The PDK used here is ASAP7 with modified .lib files: the timing, capacitance and power values were changed, while the .lef, .gds and wire RC files are unchanged. All results below are for the modified .lib, and differ from what the original PDK gives.

`src/rtl/qe_mac_param.sv`:
```
// Pipelined quadratic / dot-product MAC: a*x^2 + b*x + c per beat (mode 0) or a running sum
// of a*x closed by last_input (mode 1). Fixed 3-cycle latency, one beat per clock.
module qe_mac_param #(
   parameter int unsigned DATA_W = 8,
   parameter int unsigned ACC_W  = 16,
   parameter bit          SAT    = 1'b1,
   parameter int unsigned CNT_W  = 8
) (
   input  logic              clk,
   input  logic              reset,
   input  logic [DATA_W-1:0] in_a,
   input  logic [DATA_W-1:0] in_b,
   input  logic [DATA_W-1:0] in_c,
   input  logic [DATA_W-1:0] in_x,
   input  logic              mode,
   input  logic              valid_in,
   input  logic              last_input,
   output logic              valid_out,
   output logic [ACC_W-1:0]  result,
   output logic              ovf,
   output logic [CNT_W-1:0]  beat_cnt,
   output logic              acc_busy
);

   localparam int unsigned PW    = 2 * DATA_W;
   localparam int unsigned QW    = 3 * DATA_W;
   // Wide enough for both the full quadratic sum and an ACC_W overflow bit.
   localparam int unsigned SUM_W = (QW + 1 > ACC_W + 1) ? QW + 1 : ACC_W + 1;

   // S1
   logic              s1_valid_q, s1_mode_q, s1_last_q;
   logic [PW-1:0]     xx_q, bx_q, ax1_q;
   logic [DATA_W-1:0] a_q, c_q;
   // S2
   logic              s2_valid_q, s2_mode_q, s2_last_q;
   logic [QW-1:0]     axx_q;
   logic [PW:0]       s_q;
   logic [PW-1:0]     ax2_q;
   // S3
   logic              s3_valid_q, s3_mode_q, s3_last_q;
   logic [SUM_W-1:0]  sum_q;
   logic [PW-1:0]     ax3_q;
   // Run state and registered outputs
   logic [ACC_W-1:0]  acc_q, acc_d;
   logic [CNT_W-1:0]  cnt_q, cnt_d;
   logic              sticky_q, sticky_d;
   logic              busy_q, busy_d;
   logic              valid_out_q, valid_out_d;
   logic [ACC_W-1:0]  result_q, result_d;
   logic              ovf_q, ovf_d;
   logic [CNT_W-1:0]  beat_cnt_q, beat_cnt_d;

   always_ff @(posedge clk) begin
      if (reset) begin
         s1_valid_q <= 1'b0;
         s1_mode_q  <= 1'b0;
         s1_last_q  <= 1'b0;
         xx_q       <= '0;
         bx_q       <= '0;
         ax1_q      <= '0;
         a_q        <= '0;
         c_q        <= '0;
         s2_valid_q <= 1'b0;
         s2_mode_q  <= 1'b0;
         s2_last_q  <= 1'b0;
         axx_q      <= '0;
         s_q        <= '0;
         ax2_q      <= '0;
         s3_valid_q <= 1'b0;
         s3_mode_q  <= 1'b0;
         s3_last_q  <= 1'b0;
         sum_q      <= '0;
         ax3_q      <= '0;
      end else begin
         s1_valid_q <= valid_in;
         s1_mode_q  <= mode;
         s1_last_q  <= last_input;
         xx_q       <= PW'(in_x) * PW'(in_x);
         bx_q       <= PW'(in_b) * PW'(in_x);
         ax1_q      <= PW'(in_a) * PW'(in_x);
         a_q        <= in_a;
         c_q        <= in_c;
         s2_valid_q <= s1_valid_q;
         s2_mode_q  <= s1_mode_q;
         s2_last_q  <= s1_last_q;
         axx_q      <= QW'(a_q) * QW'(xx_q);
         s_q        <= (PW + 1)'(bx_q) + (PW + 1)'(c_q);
         ax2_q      <= ax1_q;
         s3_valid_q <= s2_valid_q;
         s3_mode_q  <= s2_mode_q;
         s3_last_q  <= s2_last_q;
         sum_q      <= SUM_W'(axx_q) + SUM_W'(s_q);
         ax3_q      <= ax2_q;
      end
   end

   logic [ACC_W:0]   acc_sum;
   logic             acc_ovf;
   logic [ACC_W-1:0] acc_res;
   logic             q_ovf;
   logic [ACC_W-1:0] q_res;
   logic [CNT_W-1:0] cnt_inc;

   always_comb begin
      acc_sum = (ACC_W + 1)'(acc_q) + (ACC_W + 1)'(ax3_q);
      acc_ovf = acc_sum[ACC_W];
      acc_res = (SAT && acc_ovf) ? {ACC_W{1'b1}} : acc_sum[ACC_W-1:0];
      q_ovf   = |sum_q[SUM_W-1:ACC_W];
      q_res   = (SAT && q_ovf) ? {ACC_W{1'b1}} : sum_q[ACC_W-1:0];
      cnt_inc = (cnt_q == {CNT_W{1'b1}}) ? cnt_q : cnt_q + CNT_W'(1);

      acc_d       = acc_q;
      cnt_d       = cnt_q;
      sticky_d    = sticky_q;
      busy_d      = busy_q;
      valid_out_d = 1'b0;
      result_d    = result_q;
      ovf_d       = ovf_q;
      beat_cnt_d  = beat_cnt_q;

      if (s3_valid_q) begin
         if (!s3_mode_q) begin
            // Quadratic beats report immediately and leave any open run untouched.
            valid_out_d = 1'b1;
            result_d    = q_res;
            ovf_d       = q_ovf;
            beat_cnt_d  = CNT_W'(1);
         end else if (!s3_last_q) begin
            acc_d    = acc_res;
            sticky_d = sticky_q | acc_ovf;
            cnt_d    = cnt_inc;
            busy_d   = 1'b1;
         end else begin
            valid_out_d = 1'b1;
            result_d    = acc_res;
            ovf_d       = sticky_q | acc_ovf;
            beat_cnt_d  = cnt_inc;
            acc_d       = '0;
            cnt_d       = '0;
            sticky_d    = 1'b0;
            busy_d      = 1'b0;
         end
      end
   end

   always_ff @(posedge clk) begin
      if (reset) begin
         acc_q       <= '0;
         cnt_q       <= '0;
         sticky_q    <= 1'b0;
         busy_q      <= 1'b0;
         valid_out_q <= 1'b0;
         result_q    <= '0;
         ovf_q       <= 1'b0;
         beat_cnt_q  <= '0;
      end else begin
         acc_q       <= acc_d;
         cnt_q       <= cnt_d;
         sticky_q    <= sticky_d;
         busy_q      <= busy_d;
         valid_out_q <= valid_out_d;
         result_q    <= result_d;
         ovf_q       <= ovf_d;
         beat_cnt_q  <= beat_cnt_d;
      end
   end

   assign valid_out = valid_out_q;
   assign result    = result_q;
   assign ovf       = ovf_q;
   assign beat_cnt  = beat_cnt_q;
   assign acc_busy  = busy_q;

endmodule

```
`config.mk`:
```
export PLATFORM = asap7
export DESIGN_NAME = qe_mac_param
export DESIGN_NICKNAME = d
export VERILOG_FILES = /design/src/rtl/qe_mac_param.sv
export SDC_FILE = /design/constraint.sdc
export NUM_CORES = 1
export LEC_CHECK = 0
export BC_NLDM_LIB_FILES = /design/modified/asap7sc7p5t_AO_RVT_FF_nldm_211120.lib /design/modified/asap7sc7p5t_INVBUF_RVT_FF_nldm_220122.lib /design/modified/asap7sc7p5t_OA_RVT_FF_nldm_211120.lib /design/modified/asap7sc7p5t_SIMPLE_RVT_FF_nldm_211120.lib /design/modified/asap7sc7p5t_SEQ_RVT_FF_nldm_220123.lib
export CAP_MARGIN = 5
export CORE_UTILIZATION = 39
export CORNER = BC
export CTS_BUF_LIST = BUFx2_ASAP7_75t_R BUFx4_ASAP7_75t_R BUFx8_ASAP7_75t_R
export CTS_CLUSTER_SIZE = 16
export DETAILED_ROUTE_END_ITERATION = 8
export DONT_BUFFER_PORTS = 1
export MAX_ROUTING_LAYER = M5
export PLACE_DENSITY_LB_ADDON = 0.05
export SLEW_MARGIN = 20
export SYNTH_ARGS = -nofsm -noshare
export SYNTH_HDL_FRONTEND = slang
export SYNTH_SLANG_ARGS = --single-unit
```
`constraint.sdc`:
```
# times in ps, capacitances in fF
create_clock -name clk -period 510 [get_ports clk]
set_clock_uncertainty 20 [all_clocks]
set_input_delay 51 -clock clk [delete_from_list [all_inputs] [get_ports clk]]
set_output_delay 51 -clock clk [all_outputs]
set_load 10 [all_outputs]
```
`asap7_excerpts/config.mk`:
```
# From asap7/config.mk (excerpt)
# A value set with ?= is a default, which the design's own settings replace.
export DONT_USE_CELLS          = *x1p*_ASAP7* *xp*_ASAP7*
export DONT_USE_CELLS          += SDF* ICG*
export PLACE_DENSITY ?= 0.60
export MIN_ROUTING_LAYER       ?= M2
export MIN_CLK_ROUTING_LAYER   ?= M4
export MAX_ROUTING_LAYER       ?= M7
```
`asap7_excerpts/tech.lef`:
```
# From asap7/lef/asap7_tech_1x_201209.lef (excerpt)
LAYER M1
  TYPE ROUTING ;
  DIRECTION VERTICAL ;
  PITCH 0.036 ;
  WIDTH 0.018 ;
END M1
LAYER M2
  TYPE ROUTING ;
  DIRECTION HORIZONTAL ;
  WIDTH 0.018 ;
  PITCH 0.045 0.036 ;
END M2
LAYER M3
  TYPE ROUTING ;
  DIRECTION VERTICAL ;
  PITCH 0.036 ;
  WIDTH 0.018 ;
END M3
LAYER M4
  TYPE ROUTING ;
  DIRECTION HORIZONTAL ;
  PITCH 0.048 ;
  WIDTH 0.024 ;
END M4
LAYER M5
  TYPE ROUTING ;
  DIRECTION VERTICAL ;
  PITCH 0.048 ;
  WIDTH 0.024 ;
END M5
LAYER M6
  TYPE ROUTING ;
  DIRECTION HORIZONTAL ;
  PITCH 0.064 ;
  WIDTH 0.032 ;
END M6
LAYER M7
  TYPE ROUTING ;
  DIRECTION VERTICAL ;
  PITCH 0.064 ;
  WIDTH 0.032 ;
  TYPE ROUTING ;
  DIRECTION VERTICAL ;
END M7
# From asap7/lef/asap7sc7p5t_28_R_1x_220121a.lef (excerpt)
SITE asap7sc7p5t
  CLASS CORE ;
  SIZE 0.054 BY 0.270 ;
END asap7sc7p5t
```
`asap7_excerpts/setRC.tcl`:
```
# From asap7/setRC.tcl (excerpt)
# Resistance in kohm and capacitance in fF, per um of wire. Final timing uses extracted values instead.
set_layer_rc -layer M2 -resistance 4.62311E-02 -capacitance 1.84542E-01
set_layer_rc -layer M3 -resistance 3.63251E-02 -capacitance 1.53955E-01
set_layer_rc -layer M4 -resistance 2.03083E-02 -capacitance 1.89434E-01
set_layer_rc -layer M5 -resistance 1.93005E-02 -capacitance 1.71593E-01
set_layer_rc -layer M6 -resistance 1.18619E-02 -capacitance 1.76146E-01
set_layer_rc -layer M7 -resistance 1.25311E-02 -capacitance 1.47030E-01
set_wire_rc -signal -resistance 3.23151E-02 -capacitance 1.73323E-01
set_wire_rc -clock -resistance 5.13971E-02 -capacitance 1.44549E-01
```
`asap7_excerpts/modified/cells.lib`:
```
/* modified .lib (not the original values) */
/* An excerpt, not the whole library; the values are the modified ones that the flow read. It holds,
   for a selection of cell families, the type with the most instances after synthesis of run 1. Some
   cells of the worst setup path after synthesis of run 1 are included. Delay tables are given for
   some arcs of that path, cut to the rows and columns near its slews and loads. Where several
   tables fit an arc's edges, the slowest sets its delay; tables that set no delay on this path are
   left out. Further tables are examples, with their first few index points only. Units and nominal
   conditions, the same in each file, are given once. Everything else is left out. */
/* /design/modified/asap7sc7p5t_AO_RVT_FF_nldm_211120.lib (modified) */
library (asap7sc7p5t_AO_RVT_FF_nldm_211120) {
  delay_model : table_lookup;
  capacitive_load_unit (1,ff);
  leakage_power_unit : "1pW";
  time_unit : "1ps";
  voltage_unit : "1V";
  nom_voltage : 0.77;
  lu_table_template (delay_template_7x7_x1) {
    variable_1 : input_net_transition;
    variable_2 : total_output_net_capacitance;
  }
  cell (AO21x1_ASAP7_75t_R) {
    area : 0.08748;
    leakage_power () {
      value : 45.9285;
    }
    pin (Y) {
      direction : output;
      function : "(A1 * A2) + (B)";
      max_capacitance : 46.08;
      timing () {
        related_pin : "A1";
        timing_sense : positive_unate;
        timing_type : combinational;
        cell_rise (delay_template_7x7_x1) {
          index_1 ("5, 10, 20");
          index_2 ("0.72, 1.44, 2.88");
          values ( \
            "8.12163, 9.6199, 12.3035", \
            "8.69992, 10.2006, 12.8807", \
            "9.65738, 11.1855, 13.8941" \
          );
        }
      }
    }
    pin (A1) {
      direction : input;
      capacitance : 0.570407;
    }
    pin (A2) {
      direction : input;
      capacitance : 0.583439;
    }
    pin (B) {
      direction : input;
      capacitance : 0.583706;
    }
  }
}
/* /design/modified/asap7sc7p5t_INVBUF_RVT_FF_nldm_220122.lib (modified) */
library (asap7sc7p5t_INVBUF_RVT_FF_nldm_211120) {
  lu_table_template (delay_template_7x7_x1) {
    variable_1 : input_net_transition;
    variable_2 : total_output_net_capacitance;
  }
  cell (BUFx2_ASAP7_75t_R) {
    area : 0.0729;
    leakage_power () {
      value : 55.6663;
    }
    pin (Y) {
      direction : output;
      function : "A";
      max_capacitance : 92.16;
      timing () {
        related_pin : "A";
        timing_sense : positive_unate;
        timing_type : combinational;
        cell_fall (delay_template_7x7_x1) {
          index_1 ("5, 10, 20");
          index_2 ("1.44, 2.88, 5.76, 11.52");
          values ( \
            "10.4482, 12.1723, 15.1484, 20.5631", \
            "11.7257, 13.4512, 16.4044, 21.8175", \
            "14.1637, 15.8959, 18.8513, 24.2315" \
          );
        }
      }
    }
    pin (A) {
      direction : input;
      capacitance : 0.461634;
    }
  }
  cell (INVx1_ASAP7_75t_R) {
    area : 0.04374;
    leakage_power () {
      value : 11.7418;
    }
    pin (Y) {
      direction : output;
      function : "!A";
      max_capacitance : 46.08;
      timing () {
        related_pin : "A";
        timing_sense : negative_unate;
        timing_type : combinational;
        cell_fall (delay_template_7x7_x1) {
          index_1 ("5, 10, 20");
          index_2 ("1.44, 2.88");
          values ( \
            "5.67712, 8.65912", \
            "7.06367, 10.119", \
            "9.04258, 12.7794" \
          );
        }
      }
    }
    pin (A) {
      direction : input;
      capacitance : 0.642693;
    }
  }
}
/* /design/modified/asap7sc7p5t_OA_RVT_FF_nldm_211120.lib (modified) */
library (asap7sc7p5t_OA_RVT_FF_nldm_211120) {
  lu_table_template (delay_template_7x7_x1) {
    variable_1 : input_net_transition;
    variable_2 : total_output_net_capacitance;
  }
  cell (OA21x2_ASAP7_75t_R) {
    area : 0.10206;
    leakage_power () {
      value : 86.4269;
    }
    pin (Y) {
      direction : output;
      function : "(A1 * B) + (A2 * B)";
      max_capacitance : 92.16;
      timing () {
        related_pin : "A2";
        timing_sense : positive_unate;
        timing_type : combinational;
        cell_rise (delay_template_7x7_x1) {
          index_1 ("5, 10, 20");
          index_2 ("1.44, 2.88");
          values ( \
            "14.4536, 16.866", \
            "15.763, 18.175", \
            "18.3529, 20.7586" \
          );
        }
      }
    }
    pin (A1) {
      direction : input;
      capacitance : 0.593623;
    }
    pin (A2) {
      direction : input;
      capacitance : 0.62255;
    }
    pin (B) {
      direction : input;
      capacitance : 0.610868;
    }
  }
}
/* /design/modified/asap7sc7p5t_SIMPLE_RVT_FF_nldm_211120.lib (modified) */
library (asap7sc7p5t_SIMPLE_RVT_FF_nldm_250407) {
  lu_table_template (delay_template_7x7) {
    variable_1 : input_net_transition;
    variable_2 : total_output_net_capacitance;
  }
  power_lut_template (power_template_7x7) {
    variable_1 : input_transition_time;
    variable_2 : total_output_net_capacitance;
  }
  cell (AND2x2_ASAP7_75t_R) {
    area : 0.08748;
    cell_leakage_power : 68.5421;
    leakage_power () {
      value : 68.5421;
    }
    pin (Y) {
      direction : output;
      function : "(A * B)";
      max_capacitance : 92.16;
      timing () {
        related_pin : "A";
        timing_sense : positive_unate;
        timing_type : combinational;
        cell_fall (delay_template_7x7) {
          index_1 ("10, 20");
          index_2 ("1.44, 2.88");
          values ( \
            "12.6971, 14.4345", \
            "15.2581, 16.9963" \
          );
        }
      }
    }
    pin (A) {
      direction : input;
      capacitance : 0.531595;
    }
    pin (B) {
      direction : input;
      capacitance : 0.54239;
    }
  }
  cell (FAx1_ASAP7_75t_R) {
    area : 0.20412;
    cell_leakage_power : 97.4381;
    leakage_power () {
      value : 97.4381;
    }
    pin (CON) {
      direction : output;
      function : "(!A * !B) + (!A * !CI) + (!B * !CI)";
      max_capacitance : 46.08;
      internal_power () {
        related_pin : "CI";
        rise_power (power_template_7x7) {
          index_1 ("5, 10");
          index_2 ("0.72, 1.44, 2.88");
          values ( \
            "0.417209, 0.420082, 0.422199", \
            "0.411069, 0.415575, 0.419467" \
          );
        }
      }
    }
    pin (SN) {
      direction : output;
      function : "(A * B * !CI) + (A * !B * CI) + (!A * B * CI) + (!A * !B * !CI)";
      max_capacitance : 46.08;
    }
    pin (A) {
      direction : input;
      capacitance : 1.87982;
    }
    pin (B) {
      direction : input;
      capacitance : 2.06262;
    }
    pin (CI) {
      direction : input;
      capacitance : 1.51919;
    }
  }
  cell (MAJx2_ASAP7_75t_R) {
    area : 0.13122;
    pin (Y) {
      direction : output;
      function : "(A * B) + (A * C) + (B * C)";
      max_capacitance : 92.16;
      timing () {
        related_pin : "B";
        timing_sense : positive_unate;
        timing_type : combinational;
        when : "(!A * C)";
        cell_rise (delay_template_7x7) {
          index_1 ("10, 20, 40");
          index_2 ("1.44, 2.88");
          values ( \
            "11.071, 12.5192", \
            "12.6585, 14.0967", \
            "15.0799, 16.553" \
          );
        }
      }
    }
    pin (A) {
      direction : input;
      capacitance : 0.607282;
    }
    pin (B) {
      direction : input;
      capacitance : 1.15064;
    }
    pin (C) {
      direction : input;
      capacitance : 0.990895;
    }
  }
  cell (NAND2x1_ASAP7_75t_R) {
    area : 0.08748;
    cell_leakage_power : 54.7671;
    leakage_power () {
      value : 54.7671;
    }
    pin (Y) {
      direction : output;
      function : "(!A) + (!B)";
      max_capacitance : 46.08;
      timing () {
        related_pin : "A";
        timing_sense : negative_unate;
        timing_type : combinational;
        cell_rise (delay_template_7x7) {
          index_1 ("5, 10, 20");
          index_2 ("0.72, 1.44, 2.88");
          values ( \
            "5.81621, 7.3179, 10.237", \
            "7.04549, 8.55615, 11.4951", \
            "9.22072, 11.0182, 14.073" \
          );
        }
      }
    }
    pin (A) {
      direction : input;
      capacitance : 0.895553;
    }
    pin (B) {
      direction : input;
      capacitance : 0.896856;
    }
  }
  cell (NOR2x1_ASAP7_75t_R) {
    area : 0.08748;
    cell_leakage_power : 19.7253;
    leakage_power () {
      value : 19.7253;
    }
    pin (Y) {
      direction : output;
      function : "(!A * !B)";
      max_capacitance : 46.08;
      timing () {
        related_pin : "B";
        timing_sense : negative_unate;
        timing_type : combinational;
        cell_rise (delay_template_7x7) {
          index_1 ("5, 10");
          index_2 ("0.72, 1.44");
          values ( \
            "3.04625, 4.04704", \
            "3.74888, 4.80935" \
          );
        }
      }
    }
    pin (A) {
      direction : input;
      capacitance : 1.08944;
    }
    pin (B) {
      direction : input;
      capacitance : 1.10419;
    }
  }
  cell (OR2x2_ASAP7_75t_R) {
    area : 0.08748;
    cell_leakage_power : 81.1672;
    leakage_power () {
      value : 81.1672;
    }
    pin (Y) {
      direction : output;
      function : "(A) + (B)";
      max_capacitance : 92.16;
      timing () {
        related_pin : "A";
        timing_sense : positive_unate;
        timing_type : combinational;
        cell_rise (delay_template_7x7) {
          index_1 ("5, 10");
          index_2 ("1.44, 2.88, 5.76");
          values ( \
            "10.2843, 11.9801, 14.9696", \
            "11.408, 13.0994, 16.0944" \
          );
        }
      }
    }
    pin (A) {
      direction : input;
      capacitance : 0.539672;
    }
    pin (B) {
      direction : input;
      capacitance : 0.537719;
    }
  }
  cell (XNOR2x2_ASAP7_75t_R) {
    area : 0.16038;
    cell_leakage_power : 71.0079;
    leakage_power () {
      value : 71.0079;
    }
    pin (Y) {
      direction : output;
      function : "(A * B) + (!A * !B)";
      max_capacitance : 92.16;
      internal_power () {
        related_pin : "B";
        rise_power (power_template_7x7) {
          index_1 ("5, 10");
          index_2 ("1.44, 2.88, 5.76");
          values ( \
            "0.820006, 0.832947, 0.84393", \
            "0.812173, 0.824339, 0.835994" \
          );
        }
      }
    }
    pin (A) {
      direction : input;
      capacitance : 0.898259;
    }
    pin (B) {
      direction : input;
      capacitance : 0.841902;
    }
  }
  cell (XOR2x2_ASAP7_75t_R) {
    area : 0.16038;
    pin (Y) {
      direction : output;
      function : "(A * !B) + (!A * B)";
      max_capacitance : 92.16;
      timing () {
        related_pin : "A";
        timing_sense : non_unate;
        timing_type : combinational;
        cell_rise (delay_template_7x7) {
          index_1 ("5, 10, 20, 40");
          index_2 ("1.44, 2.88");
          values ( \
            "21.1238, 23.4879", \
            "22.4656, 24.8335", \
            "24.7992, 27.1691", \
            "28.2497, 30.6009" \
          );
        }
      }
    }
    pin (A) {
      direction : input;
      capacitance : 0.826536;
    }
    pin (B) {
      direction : input;
      capacitance : 0.897844;
    }
  }
}
/* /design/modified/asap7sc7p5t_SEQ_RVT_FF_nldm_220123.lib (modified) */
library (asap7sc7p5t_SEQ_RVT_FF_nldm_220123) {
  lu_table_template (delay_template_7x7) {
    variable_1 : input_net_transition;
    variable_2 : total_output_net_capacitance;
  }
  power_lut_template (passive_power_template_7x1) {
    variable_1 : input_transition_time;
  }
  cell (DFFHQNx1_ASAP7_75t_R) {
    area : 0.2916;
    leakage_power () {
      value : 87.4048;
    }
    pin (QN) {
      direction : output;
      function : "IQN";
      max_capacitance : 46.08;
      timing () {
        related_pin : "CLK";
        timing_sense : non_unate;
        timing_type : rising_edge;
        cell_rise (delay_template_7x7) {
          index_1 ("5, 10, 20");
          index_2 ("0.72, 1.44, 2.88");
          values ( \
            "17.8901, 19.6557, 22.5424", \
            "18.7237, 20.4682, 23.3583", \
            "20.0826, 21.8493, 24.7355" \
          );
        }
      }
    }
    pin (CLK) {
      direction : input;
      capacitance : 0.52201;
      internal_power () {
        when : "(!D * !QN)";
        fall_power (passive_power_template_7x1) {
          index_1 ("5, 10, 20");
          values ( \
            "0.489058, 0.485111, 0.481597" \
          );
        }
      }
    }
    pin (D) {
      direction : input;
      capacitance : 0.62135;
    }
    ff (IQN,IQNN) {
      clocked_on : "CLK";
      next_state : "!D";
    }
  }
}
```
The following results are with the modified .lib, not the original.
### Word-level counts from Yosys, hierarchy flattened

Index checks and enable logic that the tools add are counted.

| storage, ports and cells | value |
|---|---|
| memory bits (read-only) | 0 |
| memories kept | 0 |
| flip-flop bits (word level) | 223 |
| word-level logic and storage cells | 58 |
| bits in latches | 0 |
| RAM bits | 0 |
| output and inout bits | 27 |

| operators by class | value |
|---|---|
| bitwise logic cells | 2 |
| order comparisons | 0 |
| shift-type cells | 0 |
| equal/unequal tests | 2 |
| reductions and logical operators | 4 |
| mux-type cells | 15 |
| multiply operators | 4 |
| divide/modulo/power cells | 0 |
| add/sub/neg operators | 4 |

Operator list:

| operator | count |
|---|---|
| $mux W16 | 5 |
| $mul A8 B8 Y16 | 3 |
| $mux W8 | 4 |
| $add A24 B17 Y25 | 1 |
| $mul A8 B16 Y24 | 1 |
| $add A16 B16 Y17 | 1 |
| $add A16 B8 Y17 | 1 |
| $reduce_or A9 Y1 | 1 |
| $add A8 B1 Y8 const B | 1 |
| $eq A8 B8 Y1 const B | 1 |
| $mux W1 | 6 |
| $reduce_and A2 Y1 | 2 |
| $ne A2 B1 Y1 const B | 1 |
| $reduce_or A2 Y1 | 1 |
| $not A1 Y1 | 1 |
| $or A1 B1 Y1 | 1 |

### Depth between registers and ports, before layout

Gate-level depths: netlist of run 1.

| logic depth | value |
|---|---|
| depth after elaboration | 4 |
| mapped depth | 25 |
| depth with buffers taken out | 22 |

### Least setup slack after synthesis of run 1

OpenSTA, ideal clock, no wires.

| timing path | value |
|---|---|
| path kind | input to register |
| start point | in in_x[2] |
| end point | reg bx_q[14] |
| data arrival time | 386.2 ps |
| path slack | 95.9 ps |
| required time | 482.1 ps |
| library setup time | 7.9 ps |
| stages on the path | 25 |
| cell sequence | BUFx2 -> BUFx2 -> BUFx2 -> BUFx2 -> AND2x2 -> FAx1 -> INVx1 -> FAx1 -> XOR2x2 -> FAx1 -> INVx1 -> FAx1 -> INVx1 -> FAx1 -> INVx1 -> FAx1 -> MAJx2 -> MAJx2 -> OA21x2 -> OA21x2 -> OAI22x1 -> MAJx2 -> OA21x2 -> XNOR2x2 -> NOR2x1 |

| between the ends | value |
|---|---|
| word-level cells in the longest chain between the ends | 1 |

Ends and longest elaborated chain:

| item | line | RTL |
|---|---|---|
| from (decl) | 14 | `input logic [DATA_W-1:0] in_x,` |
| $mul A8 B8 Y16 | 79 | `bx_q <= PW'(in_b) * PW'(in_x);` |
| to (signal assigned) | 79 |  |
| to (decl) | 32 | `logic [PW-1:0] xx_q, bx_q, ax1_q;` |

No other way between the ends.
A chain may end at the register's enable or synchronous reset.

### Final worst setup path of run 1

| timing path | value |
|---|---|
| start point | reg a_q[3] |
| end point | reg axx_q[22] |

| between the ends | value |
|---|---|
| word-level cells in the longest chain between the ends | 1 |

Ends and longest elaborated chain:

| item | line | RTL |
|---|---|---|
| from (decl) | 33 | `logic [DATA_W-1:0] a_q, c_q;` |
| from (signal assigned) | 81 | `a_q <= in_a;` |
| $mul A8 B16 Y24 | 86 | `axx_q <= QW'(a_q) * QW'(xx_q);` |
| to (signal assigned) | 86 |  |
| to (decl) | 36 | `logic [QW-1:0] axx_q;` |

No other way between the ends.

### Use of the excerpt's cells after synthesis of run 1

Instances and area:

| library cell | count | area (sq um) |
|---|---|---|
| INVx1 | 314 | 13.734 |
| AND2x2 | 240 | 20.995 |
| DFFHQNx1 | 222 | 64.735 |
| NOR2x1 | 196 | 17.146 |
| FAx1 | 169 | 34.496 |
| XNOR2x2 | 148 | 23.736 |
| BUFx2 | 131 | 9.550 |
| MAJx2 | 84 | 11.022 |
| OR2x2 | 83 | 7.261 |
| AO21x1 | 69 | 6.036 |
| XOR2x2 | 68 | 10.906 |
| NAND2x1 | 55 | 4.811 |
| OA21x2 | 52 | 5.307 |
| other types (31) | 293 | 33.767 |
| all cells | 2124 | 263.504 |

### Cell delays on the worst setup path before layout of run 1

OpenSTA, ideal clock, no wires.

| start of the path | value |
|---|---|
| path kind | input to register |
| input arrival | 51.0 ps |

Arcs:

| library cell | arc | edges | input transition (ps) | fanout | output load (fF) | cell delay (ps) |
|---|---|---|---|---|---|---|
| BUFx2 | A->Y | fall->fall | 0.0 | 10 | 6.61 | 14.7 |
| BUFx2 | A->Y | fall->fall | 15.1 | 10 | 6.43 | 18.3 |
| BUFx2 | A->Y | fall->fall | 14.8 | 10 | 6.11 | 17.9 |
| BUFx2 | A->Y | fall->fall | 14.2 | 10 | 5.56 | 17.2 |
| AND2x2 | A->Y | fall->fall | 13.2 | 1 | 1.52 | 13.6 |
| FAx1 | CI->CON | fall->rise | 5.8 | 1 | 0.64 | 7.4 |
| INVx1 | A->Y | rise->fall | 13.5 | 1 | 2.06 | 9.2 |
| FAx1 | B->SN | fall->fall | 11.8 | 2 | 1.92 | 24.1 |
| XOR2x2 | A->Y | fall->rise | 19.2 | 1 | 2.06 | 25.6 |
| FAx1 | B->SN | rise->fall | 9.8 | 1 | 0.64 | 14.8 |
| INVx1 | A->Y | fall->rise | 10.5 | 1 | 2.06 | 9.4 |
| FAx1 | B->CON | rise->fall | 13.2 | 1 | 0.64 | 7.9 |
| INVx1 | A->Y | fall->rise | 10.0 | 1 | 1.52 | 8.0 |
| FAx1 | CI->CON | rise->fall | 10.4 | 2 | 1.79 | 9.6 |
| INVx1 | A->Y | fall->rise | 15.2 | 1 | 1.52 | 9.3 |
| FAx1 | CI->CON | rise->fall | 11.6 | 2 | 1.88 | 10.0 |
| MAJx2 | C->Y | fall->fall | 15.8 | 1 | 0.99 | 12.0 |
| MAJx2 | C->Y | fall->fall | 4.4 | 4 | 3.09 | 12.4 |
| OA21x2 | A2->Y | fall->fall | 7.3 | 1 | 0.62 | 15.3 |
| OA21x2 | A2->Y | fall->fall | 6.3 | 1 | 1.06 | 15.8 |
| OAI22x1 | B1->Y | fall->rise | 6.9 | 2 | 2.03 | 12.3 |
| MAJx2 | B->Y | rise->rise | 22.1 | 1 | 0.62 | 12.1 |
| OA21x2 | A2->Y | rise->rise | 3.9 | 1 | 0.89 | 13.2 |
| XNOR2x2 | A->Y | rise->fall | 6.9 | 1 | 1.10 | 21.9 |
| NOR2x1 | B->Y | fall->rise | 7.0 | 1 | 0.62 | 3.2 |

| end of the path | value |
|---|---|
| data arrival time | 386.2 ps |
| required time | 482.1 ps |
| path slack | 95.9 ps |

The following results are with the modified .lib, not the original.
==> summary.txt, run 1 <==
Setup path
  – Worst path required time: 532 ps
  – Critical-path maximum fanout: 16
  – WS Path Type: flop to flop
  – Worst EP arrival: 381 ps
  – Worst R2R Path Depth: 17
  – Startpoint types: flop
  – Critical Path Sink Type: flop

Timing
  – Slew @ Worst Pin: 173.1 ps
  – Fin Setup TNS: 0 ps
  – Setup violations, final: 0
  – Hold Vio Cnt, Final: 0
  – Min Tclk post-route: 359.5 ps
  – Tcrit/Tclk final: 70.49%
  – Slew Viols, Final: 0
  – Unrepaired setup endpoints after global routing: no
  – Slew margin rel.: 45.92%
  – Max Clk Rate: 2782 MHz

Floorplan
  – # IOs: 64
  – Number of core rows: 95
  – Starting density of the core: 39.63%
  – Core Area: 664.8 µm²
  – Die area: 783.6 µm²
  – Chip height: 27.99 µm
  – DIE WIDTH: 27.99 µm

Clock tree
  – Num CTS Buffers: 34
  – CTS tree: built
  – CTS clock-pin slew for the worst setup and hold paths: 9 ps
  – H-Tree Depth: 2
  – Hold_buf cts: 88
  – Clock latency on the worst-skew pair: 47 ps
  – CTS sink count: 222
  – Setup Buffers After CTS: 0
  – Root Buffer: BUFx8
  – Clock buffer depth: 3

Synthesis
  – Mean Syn Cell Area: 0.1241 µm²
  – Post-Syn Area: 263.5 µm²
  – Dominant synthesized flop cell: DFFHQNx1
  – Sequential-to-total area share from yosys stat: 24.57%
  – Netlist cell types: 44
  – Synth Instances: 2,124
  – Async set-reset flop share out of synthesis: 0%
  – Post-Syn Nets: 2,330
  – Ys Warns: 1
  – Seq cells post-synth: 222

Cells and area
  – Syn-to-layout area delta: 4.554%
  – Fin nets: 2,321
  – Final core utilization: 41.44%
  – Leading cell type in the layout, fill and taps excluded: INVx1
  – Share of cells above drive strength 1: 40.44%
  – Diode count: 0
  – Commonest non-fill, non-tap cells in the layout: INVx1 (313), AND2x2 (240), DFFHQNx1 (222)

Global routing
  – GR Overflow Total: 0
  – First-pass GRT wire length: 8.066 mm
  – All-Layer GR Usage: 10.23%
  – Largest net degree at the start of global routing: 58
  – Grt M3 use: 15.93%
  – Vias in the first global route: 15,212
  – Grt M4 use: 1.462%
  – M2 GRT Util: 19.40%
  – GRT Max-Usage Layer: M2

Power
  – Comb power frac: 50.0%
  – Pint: 1376 µW
  – Share of power burned in registers: 27.9%
  – VDD IR max: 2.385 mV
  – Sw Share: 41.74%
  – Cell Pwr Density: 8571 nW/µm²
  – Clock power share: 22.1%
  – Power Total: 2361 µW
  – Leak pwr: 0.1206 µW
  – Switching power: 985.7 µW

Drt
  – Vias/cell: 6.546
  – WL final: 5.020 mm
  – Via Count: 15,561
  – Final ANT Viol Nets: 0
  – WL/cell: 2.112 µm
  – DRT iter0 DRCs: 322
  – # DRC: 0
  – First drt pass iteration count: 4

Min path
  – Hold WC Path Type: flop to flop
  – Hold Path Cell Cnt: 1

Placement
  – Port bufs: 0
  – Routability cong.: 0.5852
  – Detailed Place HPWL: 3.680 mm

Flow run
  – MaxCap Viol Count: 0

Outcome
  – Status: completed
-- worst max-delay path, cell delays in order (launching register included) --
cell      delay, ps
DFFHQNx1         44
NOR2x1           12
FAx1             21
OR3x1            16
INVx1            11
NOR2x1            8
FAx1             15
INVx1            10
FAx1             26
XOR2x2           29
INVx1             6
OR3x1            14
OA31x2           19
OA211x2          27
OA21x2           20
OA211x2          22
XOR2x1           15
AND2x2           11
-- routing by layer --
metal	vias up	wire (µm)
M1	6216	-
M2	8856	2217
M3	424	2469
M4	65	237
M5	0	96
M6	0	0
M7	-	0
-- final cells by class --
cell class                      instances  area (µm²)
Fill cell                            3475       389.3
Multi-Input combinational cell       1451       175.0
Sequential cell                       222       64.74
Inverter                              316       13.87
Tap cell                              238       6.940
Timing Repair Buffer                   90       6.751
Clock buffer                           41       6.663
Clock inverter                         19       1.560
-- flip-flops by register name (all words and copies together), names as in the netlist, 8 cells and up --
register  flops
a_q           8
acc_q        16
ax1_q        16
ax2_q        16
ax3_q        16
axx_q        24
beat_cnt      8
bx_q         16
c_q           8
cnt_q         8
result       16
s_q          17
sum_q        25
xx_q         15
-- cell usage after synthesis, types with 4 or more instances --
library cell  count  share of area [%]
AND2x2          240                8.0
AND3x1           60                2.0
AND4x1           16               0.62
AO21x1           69                2.3
AO221x1          12               0.66
AO22x1            8               0.40
AO32x1            7               0.31
AOI211x1         14               0.93
AOI21x1          32                1.4
BUFx2           131                3.6
DFFHQNx1        222                 25
FAx1            169                 13
INVx1           314                5.2
MAJx2            84                4.2
NAND2x1          55                1.8
NOR2x1          196                6.5
OA211x2          17               0.75
OA21x2           52                2.0
OA221x2           4               0.35
OA22x2            6               0.33
OA31x2            5               0.41
OAI21x1          20               0.89
OAI22x1           9               0.50
OR2x2            83                2.8
OR3x1            52                1.7
OR4x1             5               0.19
OR5x1             4               0.18
XNOR2x2         148                9.0
XOR2x2           68                4.1
-- through the flow --
stage	hold slack [ps]	worst slack [ps]	area [µm²]	instances
final	1.703	150.5	275.5	2377
after global routing	1.210	137.0	275.5	2377
after CTS	0.3074	150.6	275.5	2377
after detailed placement	-4.876	125.2	260.8	2229
after global placement	-5.014	126.5	260.8	2229
after floorplan	-5.126	95.91	263.5	2124
-- worst paths after layout --
path,start,endpoint,slack [ps]
worst max-delay path,a_q[3],axx_q[22],150
worst max register to register,a_q[3],axx_q[22],150
worst min register to register,sum_q[10],result[10],2
worst min-delay path,sum_q[10],result[10],2
-- power by group through the flow --
stage          Combinational (µW)  Sequential, µW  Clock, µW
2_1_floorplan                1160             612          0
3_3_place_gp                 1150             676          0
3_5_place_dp                 1160             676          0
4_1_cts                      1200             660        535
5_1_grt                      1250             666        559
6_report                     1180             658        522
-- kinds of logic (layout without fill, tap and decap cells) --
kind of cell	count (synthesis)	in the layout	synth area share, %
flip-flops	222	222	24.57
buffers and inverters	451	466	9.025
XOR/XNOR	220	220	13.41
AND/OR/NAND/NOR	719	719	24.19
AO/OA/AOI/OAI	259	259	11.54
adder cells (fa/ha/maj)	253	253	17.27
Note: power is estimated with default switching activity, not from simulation.
==> run 2: changes to the inputs <==
--- a/config.mk
+++ b/config.mk
@@ -5,6 +5,7 @@
 export SDC_FILE = /design/constraint.sdc
 export NUM_CORES = 1
 export LEC_CHECK = 0
+export ABC_AREA = 1
 export BC_NLDM_LIB_FILES = /design/modified/asap7sc7p5t_AO_RVT_FF_nldm_211120.lib /design/modified/asap7sc7p5t_INVBUF_RVT_FF_nldm_220122.lib /design/modified/asap7sc7p5t_OA_RVT_FF_nldm_211120.lib /design/modified/asap7sc7p5t_SIMPLE_RVT_FF_nldm_211120.lib /design/modified/asap7sc7p5t_SEQ_RVT_FF_nldm_220123.lib
 export CAP_MARGIN = 5
 export CORE_UTILIZATION = 39
==> constraint.sdc (replaced) <==
# times in ps, capacitances in fF
create_clock -name clk -period 360 [get_ports clk]
set_clock_uncertainty 20 [all_clocks]
set_input_delay 36 -clock clk [delete_from_list [all_inputs] [get_ports clk]]
set_output_delay 36 -clock clk [all_outputs]
set_load 10 [all_outputs]
The following results are with the modified .lib, not the original.
==> run 2 against run 1 <==
Clock-buffer cell count down 4; final area rose by 7.7%; final cell count increased by 17%; sequential power rose by 39%; global-route usage fell by 0.081 points; synthesized cell count rose by 14%; wire length is 3.3% higher; combinational power is 44% higher; power grew 39%; non-clock buffer count up 74; critical path type unchanged; largest cell class unchanged.
==> summary.txt, run 2 <==
Outcome
  – Status: completed

Flow run
  – MaxCap Viol Count: 0 (unchanged)

Placement
  – Detailed Place HPWL: 4.103 mm (+12%)
  – Placed Cells: 2,598 (+17%)
  – Port bufs: 0 (unchanged)
  – Placed cell area: 279.2 µm² (+7.1%)
  – Routability cong.: 0.6057 (+3.5%)

Synthesis
  – Count leader, synth: NOR2x1
  – Top area cells in the synthesized netlist: DFFHQNx1 (23%), NOR2x1 (22%), FAx1 (12%)
  – Sequential-to-total area share from yosys stat: 23.36% (-1.2 points)
  – Post-synth top area share: 23.36% (-1.2 points)
  – Post-Syn Nets: 2,623 (+13%)
  – Async set-reset flop share out of synthesis: 0% (unchanged)
  – Seq cells post-synth: 222 (unchanged)
  – Commonest cells post-synth: NOR2x1 (702), INVx1 (483), DFFHQNx1 (222)
  – Post-Syn Area: 277.1 µm² (+5.2%)
  – Synth area leader: DFFHQNx1
  – Netlist cell types: 42 (-4.5%)
  – Synth Instances: 2,417 (+14%)
  – Dominant synthesized flop cell: DFFHQNx1
  – Ys Warns: 1 (unchanged)
  – Mean Syn Cell Area: 0.1147 µm² (-7.6%)

Setup path
  – Max stage delay on crit path: 36 ps (-8 ps)
  – Critical Path Start: a_q[6]
  – Flop2flop setup slack: 55 ps (-96 ps)
  – Worst EP arrival: 327 ps (-54 ps)
  – CP bufs+invs: 5 (+2)
  – Critical-path maximum fanout: 10 (-6)
  – Startpoint types: flop
  – Worst path required time: 382 ps (-150 ps)
  – CP max stage cell: DFFHQNx1
  – RR Startpoint: a_q[6]
  – RR Endpoint: axx_q[21]
  – Crit-path cells: BUFx3 -> NOR2x1 -> INVx1 -> FAx1 -> FAx1 -> INVx1 -> FAx1 -> INVx1 -> FAx1 -> AND2x2 -> NOR2x1 -> AND2x2 -> AND2x2 -> INVx1 -> OR4x1 -> NOR2x1 -> NOR3x1 -> NOR3x1
  – Crit path max-delay family: simple AND/OR/NAND/NOR gates
  – WS Path Type: flop to flop
  – Worst R2R Path Depth: 18 (+1)
  – Critical Path Sink Type: flop

Cells and area
  – Largest register FFs: 25 (unchanged)
  – Commonest non-fill, non-tap cells in the layout: NOR2x1 (702), INVx1 (483), DFFHQNx1 (222)
  – Fin cells: 2,790 (+17%)
  – Most flop-heavy register: sum_q
  – Diode count: 0 (unchanged)
  – Leading cell type in the layout, fill and taps excluded: NOR2x1
  – Syn-to-layout area delta: 7.103%
  – Final core utilization: 42.13% (+0.70 points)
  – Filler cells: 3,816 (+9.8%)
  – Fin nets: 2,731 (+18%)
  – Largest regs: sum_q: 25 flops, axx_q: 24 flops, s_q: 17 flops
  – Post-route cell area: 296.8 µm² (+7.7%)
  – Share of cells above drive strength 1: 20.79% (-20 points)

Global routing
  – GR Overflow Total: 0 (unchanged)
  – All-Layer GR Usage: 10.15% (-0.081 points)
  – Largest net degree at the start of global routing: 137 (+140%)
  – First-pass GRT wire length: 8.476 mm (+5.1%)
  – Vias in the first global route: 16,441 (+8.1%)

Drt
  – First drt pass iteration count: 4 (unchanged)
  – Final ANT Viol Nets: 0 (unchanged)
  – WL final: 5.185 mm (+3.3%)
  – WL/cell: 1.858 µm (-12%)
  – Vias/cell: 6.042 (-7.7%)
  – Via Count: 16,856 (+8.3%)
  – # DRC: 0 (unchanged)
  – DRT iter0 DRCs: 280 (-13%)

Timing
  – Slew margin rel.: 45.71% (-0.20 points)
  – Setup violations, final: 0 (unchanged)
  – Unrepaired setup endpoints after global routing: no
  – Tcrit/Tclk final: 84.84% (+14 points)
  – Slew @ Worst Pin: 173.7 ps (+0.6500 ps)
  – Max Clk Rate: 3274 MHz (+18%)
  – Min Tclk post-route: 305.4 ps (-54.09 ps)
  – Hold Vio Cnt, Final: 0 (unchanged)
  – Fin Setup TNS: 0 ps (unchanged)
  – Worst hold margin: 1.323 ps (-0.3793 ps)
  – Slew Viols, Final: 0 (unchanged)

Min path
  – WHS Endpoint: sum_q[0]
  – Worst Hold Launch: s_q[0]
  – Hold WC Path Type: flop to flop
  – Hold Path Cell Cnt: 2 (+1)

Power
  – Pint: 1733 µW (+26%)
  – Leak pwr: 0.1087 µW (-9.9%)
  – Sw Share: 47.32% (+5.6 points)
  – Share of power burned in registers: 27.7% (-0.2 points)
  – Cell Pwr Density: 11,080 nW/µm² (+29%)
  – Clock power share: 20.5% (-1.6 points)
  – Comb power frac: 51.8% (+1.8 points)
  – Switching power: 1557 µW (+58%)
  – VDD IR max: 3.782 mV (+59%)

Floorplan
  – Core Area: 704.4 µm² (+6.0%)
  – DIE WIDTH: 28.66 µm (+2.4%)
  – # IOs: 64 (unchanged)
  – Die area: 821.2 µm² (+4.8%)
  – Number of core rows: 98 (+3.2%)
  – Starting density of the core: 39.34% (-0.29 points)
  – Chip height: 28.66 µm (+2.4%)

Clock tree
  – Root Buffer: BUFx8
  – Setup Buffers After CTS: 0 (unchanged)
  – Clock latency on the worst-skew pair: 49 ps (+2 ps)
  – Num CTS Buffers: 31 (-8.8%)
  – H-Tree Depth: 1 (-1)
  – Clock buffer depth: 3 (unchanged)
  – CTS clock-pin slew for the worst setup and hold paths: 9 ps (about the same)
  – CTS tree: built
  – Hold_buf cts: 138 (+57%)
  – CTS sink count: 222 (unchanged)
## run 2: changes by cell type in the layout (fill, tap and decap cells not counted), sizes merged, moves of 57 or more
cell   change
AND2     -137
AOI21     +65
BUF       +70
INV      +180
MAJ       -79
NAND2     +57
NOR2     +515
NOR3      +59
OR2       -77
XNOR2    -132
## run 2: power by group through the flow
| stage | clock (µW) | combinational, µW | sequential [µW] |
|---|---|---|---|
| 3_3_place_gp | 0 | 1640 | 936 |
| 6_report | 673 | 1700 | 912 |
| 5_1_grt | 725 | 1820 | 920 |
| 4_1_cts | 692 | 1720 | 914 |
| 2_1_floorplan | 0 | 1600 | 862 |
| 3_5_place_dp | 0 | 1650 | 936 |
## run 2: tightest hold or removal path, delay by kind of cell, from the launching register on
family / cells / cell delay (ps)
and+or+nand+nor: 2 / 10
DFF: 1 / 19
## run 2: final cells by class
cell class                      count  area [µm²]  area share (%)
Inverter                          499       22.22           7.486
Timing Repair Buffer              164       12.71           4.284
Clock buffer                       37       6.036           2.034
Clock inverter                     15       1.006          0.3389
Multi-Input combinational cell   1607       182.9           61.63
Tap cell                          246       7.173           2.417
Sequential cell                   222       64.74           21.81
## run 2: logic make-up (layout without fill, tap and decap cells)
kind of cell | count (synthesis) | in the layout | share of synthesized area, %
and+or+nand+nor | 1043 | 1043 | 34.97
buffers and inverters | 588 | 715 | 10.63
AOI/OAI and AO/OA | 260 | 260 | 10.73
xor gates and xnor gates | 130 | 130 | 7.629
DFF | 222 | 222 | 23.36
adders and majority gates | 174 | 174 | 12.68
## run 2: metrics by stage
stage               setup WS [ps]  total power [µW]
finish                      54.58              3290
global route                40.27              3464
CTS                         54.69              3329
detailed placement          37.87              2585
global placement            41.28              2578
floorplan                   19.90              2466
## run 2: how the worst max path moves through the flow
stage | end | cells past startpoint | slack (ps)
2_1_floorplan | bx_q[14] | 27 | 20
3_3_place_gp | ax1_q[12] | 22 | 41
3_5_place_dp | xx_q[12] | 18 | 38
4_1_cts | axx_q[21] | 19 | 55
5_1_grt | axx_q[21] | 17 | 40
6_report | axx_q[21] | 18 | 55
## run 2: metal layers
layer  vias to the layer above  GRT usage, %  part of all wire (%)  routed length, µm
M1                        6988             -                     -                  -
M2                        9374         19.97                    46               2361
M3                         448         15.64                    48               2480
M4                          46         1.252                   5.2                272
M5                           0         1.004                   1.4                 70
M6                           0             -                     0                  0
M7                           -             -                     0                  0
==> run 3: changes to the inputs <==
==> constraint.sdc (replaced) <==
# times in ps, capacitances in fF
create_clock -name clk -period 260 [get_ports clk]
set_clock_uncertainty 20 [all_clocks]
set_input_delay 26 -clock clk [delete_from_list [all_inputs] [get_ports clk]]
set_output_delay 26 -clock clk [all_outputs]
set_load 10 [all_outputs]
The following results are with the modified .lib, not the original.
==> run 3 against run 2 <==
Die area is the same; sequential cell count is the same; largest power group unchanged; register-to-register slack lost 62 ps; final area grew 13%; the run now ends with hold timing, setup timing unresolved; via count grew 9.5%.
==> summary.txt, run 3 (synthesis results as in run 2) <==
Power
  – VDD IR max: 5.498 mV (+45%)
  – Power Total: 5248 µW (+60%)
  – Leak pwr: 0.1331 µW (+22%)
  – Cell Pwr Density: 15,630 nW/µm² (+41%)

Cells and area
  – Commonest non-fill, non-tap cells in the layout: NOR2x1 (693), INVx1 (443), BUFx3 (281)
  – Leading cell type in the layout, fill and taps excluded: NOR2x1
  – Largest regs: sum_q: 25 flops, axx_q: 24 flops, s_q: 17 flops
  – Syn-to-layout area delta: 21.14%
  – Most flop-heavy register: sum_q
  – Fin nets: 3,136 (+15%)
  – Largest register FFs: 25 (unchanged)
  – Filler cells: 3,873 (+1.5%)
  – Multi-input logic area: 184.2 µm² (+0.69%)
  – Post-route cell area: 335.7 µm² (+13%)
  – Diode count: 0 (unchanged)
  – Register area: 64.75 µm² (about the same)
  – Share of cells above drive strength 1: 33.76% (+13 points)

Flow run
  – MaxCap Viol Count: 0 (unchanged)

Clock tree
  – Num CTS Buffers: 31 (unchanged)
  – Clock buffer depth: 3 (unchanged)
  – CTS sink count: 222 (unchanged)
  – Root Buffer: BUFx8
  – H-Tree Depth: 1 (unchanged)
  – CTS clock-pin slew for the worst setup and hold paths: 9 ps (about the same)
  – Clock latency on the worst-skew pair: 50 ps (+2 ps)
  – CTS tree: built

Timing
  – Final worst slack: -7.859 ps (-62.44 ps)
  – Slew @ Worst Pin: 212.7 ps (+39.00 ps)
  – Slew Viols, Final: 0 (unchanged)
  – Slew margin rel.: 33.53% (-12 points)
  – Setup violations, final: 14 (+14)
  – Worst hold margin: -16.05 ps (-17.38 ps)
  – Max Clk Rate: 3733 MHz (+14%)
  – Hold Vio Cnt, Final: 7 (+7)
  – Min Tclk post-route: 267.9 ps (-37.56 ps)
  – Unrepaired setup endpoints after global routing: yes
  – Fin Setup TNS: -67.31 ps (-67.31 ps)
  – Tcrit/Tclk final: 103.0% (+18 points)

Global routing
  – First-pass GRT wire length: 8.693 mm (+2.6%)
  – GR Overflow Total: 0 (unchanged)
  – All-Layer GR Usage: 10.27% (+0.12 points)
  – Vias in the first global route: 18,101 (+10%)
  – Largest net degree at the start of global routing: 138 (+0.73%)

Setup path
  – Worst path required time: 283 ps (-98 ps)
  – WS Path Type: flop to flop
  – Critical-path maximum fanout: 7 (-3)
  – Worst EP arrival: 291 ps (-36 ps)
  – Startpoint types: flop
  – Critical Path Sink Type: flop

Outcome
  – Status: finished with violations
  – Failing checks: hold timing, setup timing

Floorplan
  – Number of core rows: 98 (unchanged)
  – Starting density of the core: 39.34% (unchanged)
  – Core Area: 704.4 µm² (unchanged)
  – # IOs: 64 (unchanged)
  – Die area: 821.2 µm² (unchanged)
  – DIE WIDTH: 28.66 µm (unchanged)
  – Chip height: 28.66 µm (unchanged)

Drt
  – WL final: 5.241 mm (+1.1%)
  – DRT iter0 DRCs: 286 (+2.1%)
  – # DRC: 0 (unchanged)
  – First drt pass iteration count: 4 (unchanged)
  – Vias/cell: 5.767 (-4.5%)
  – WL/cell: 1.638 µm (-12%)
  – Via Count: 18,450 (+9.5%)
  – Final ANT Viol Nets: 0 (unchanged)

Placement
  – Port bufs: 0 (unchanged)
  – Detailed Place HPWL: 4.211 mm (+2.6%)
  – Pre-CTS WS: -29.63 ps (-67.50 ps)
  – Routability cong.: 0.6041 (-0.26%)
  – Placed cell area: 305.3 µm² (+9.3%)

Min path
  – Hold WC Path Type: primary input to flop
## run 3: final cells by class
class	instances	share of cell area (%)
multi-input combinational	1607	54.86
inverter	499	6.879
clock buffer	43	1.980
clock inverter	13	0.2649
sequential	222	19.29
timing repair buffer	569	14.59
tap	246	2.137
## run 3: per-layer routing
| metal | wire length, µm | track usage [%] | vias to the layer above | share of wire, % |
|---|---|---|---|---|
| M1 | - | - | 7807 | - |
| M6 | 0 | - | 0 | 0 |
| M7 | 0 | - | - | 0 |
| M5 | 88 | 1.163 | 0 | 1.7 |
| M3 | 2636 | 16.64 | 438 | 50 |
| M4 | 231 | 1.099 | 64 | 4.4 |
| M2 | 2284 | 19.24 | 10141 | 44 |
## run 3: final timing paths
kind              cells after the start    endpoint        from  slack [ps]
setup / recovery                     19   axx_q[21]      a_q[2]          -8
hold reg to reg                       2  s2_valid_q  s1_valid_q           2
hold / removal                        1   ax1_q[10]       reset         -16
setup reg to reg                     19   axx_q[21]      a_q[2]          -8
## run 3: repair_timing
action | 4_1_cts | 5_1_grt
setup buffers | 16 | 20
hold endpoints to repair | 177 | 13
pin swaps | 41 | 31
hold buffers | 241 | 4
setup endpoints to repair | 14 | 40
## run 3: through the flow
| step | instances | util (%) |
|---|---|---|
| floorplan | 2417 | - |
| finish | 3199 | 47.66 |
| global placement | 2864 | 43.34 |
| detailed placement | 2864 | 43.34 |
| CTS | 3177 | 47.30 |
| global route | 3199 | 47.66 |
## run 3: critical path, stage by stage (launching register included)
cell and delay [ps]:
DFFHQNx1 19, BUFx6f 12, BUFx3 12, NOR2x1 5, FAx1 16, INVx1 9, FAx1 17, INVx1 9
FAx1 15, INVx1 9, FAx1 23, XOR2x2 28, AND2x4 12, AND2x4 10, INVx3 3, OR4x1 18
NOR2x1 7, NOR2x1 4, NOR2x1 4, NOR3x1 4
## run 3: report_power, final
part | internal, µW | total, µW | switching, µW | leakage, µW
combinational | 1360 | 3060 | 1700 | 0.108
clock | 496 | 972 | 477 | 0.00381
sequential | 1090 | 1220 | 130 | 0.0210
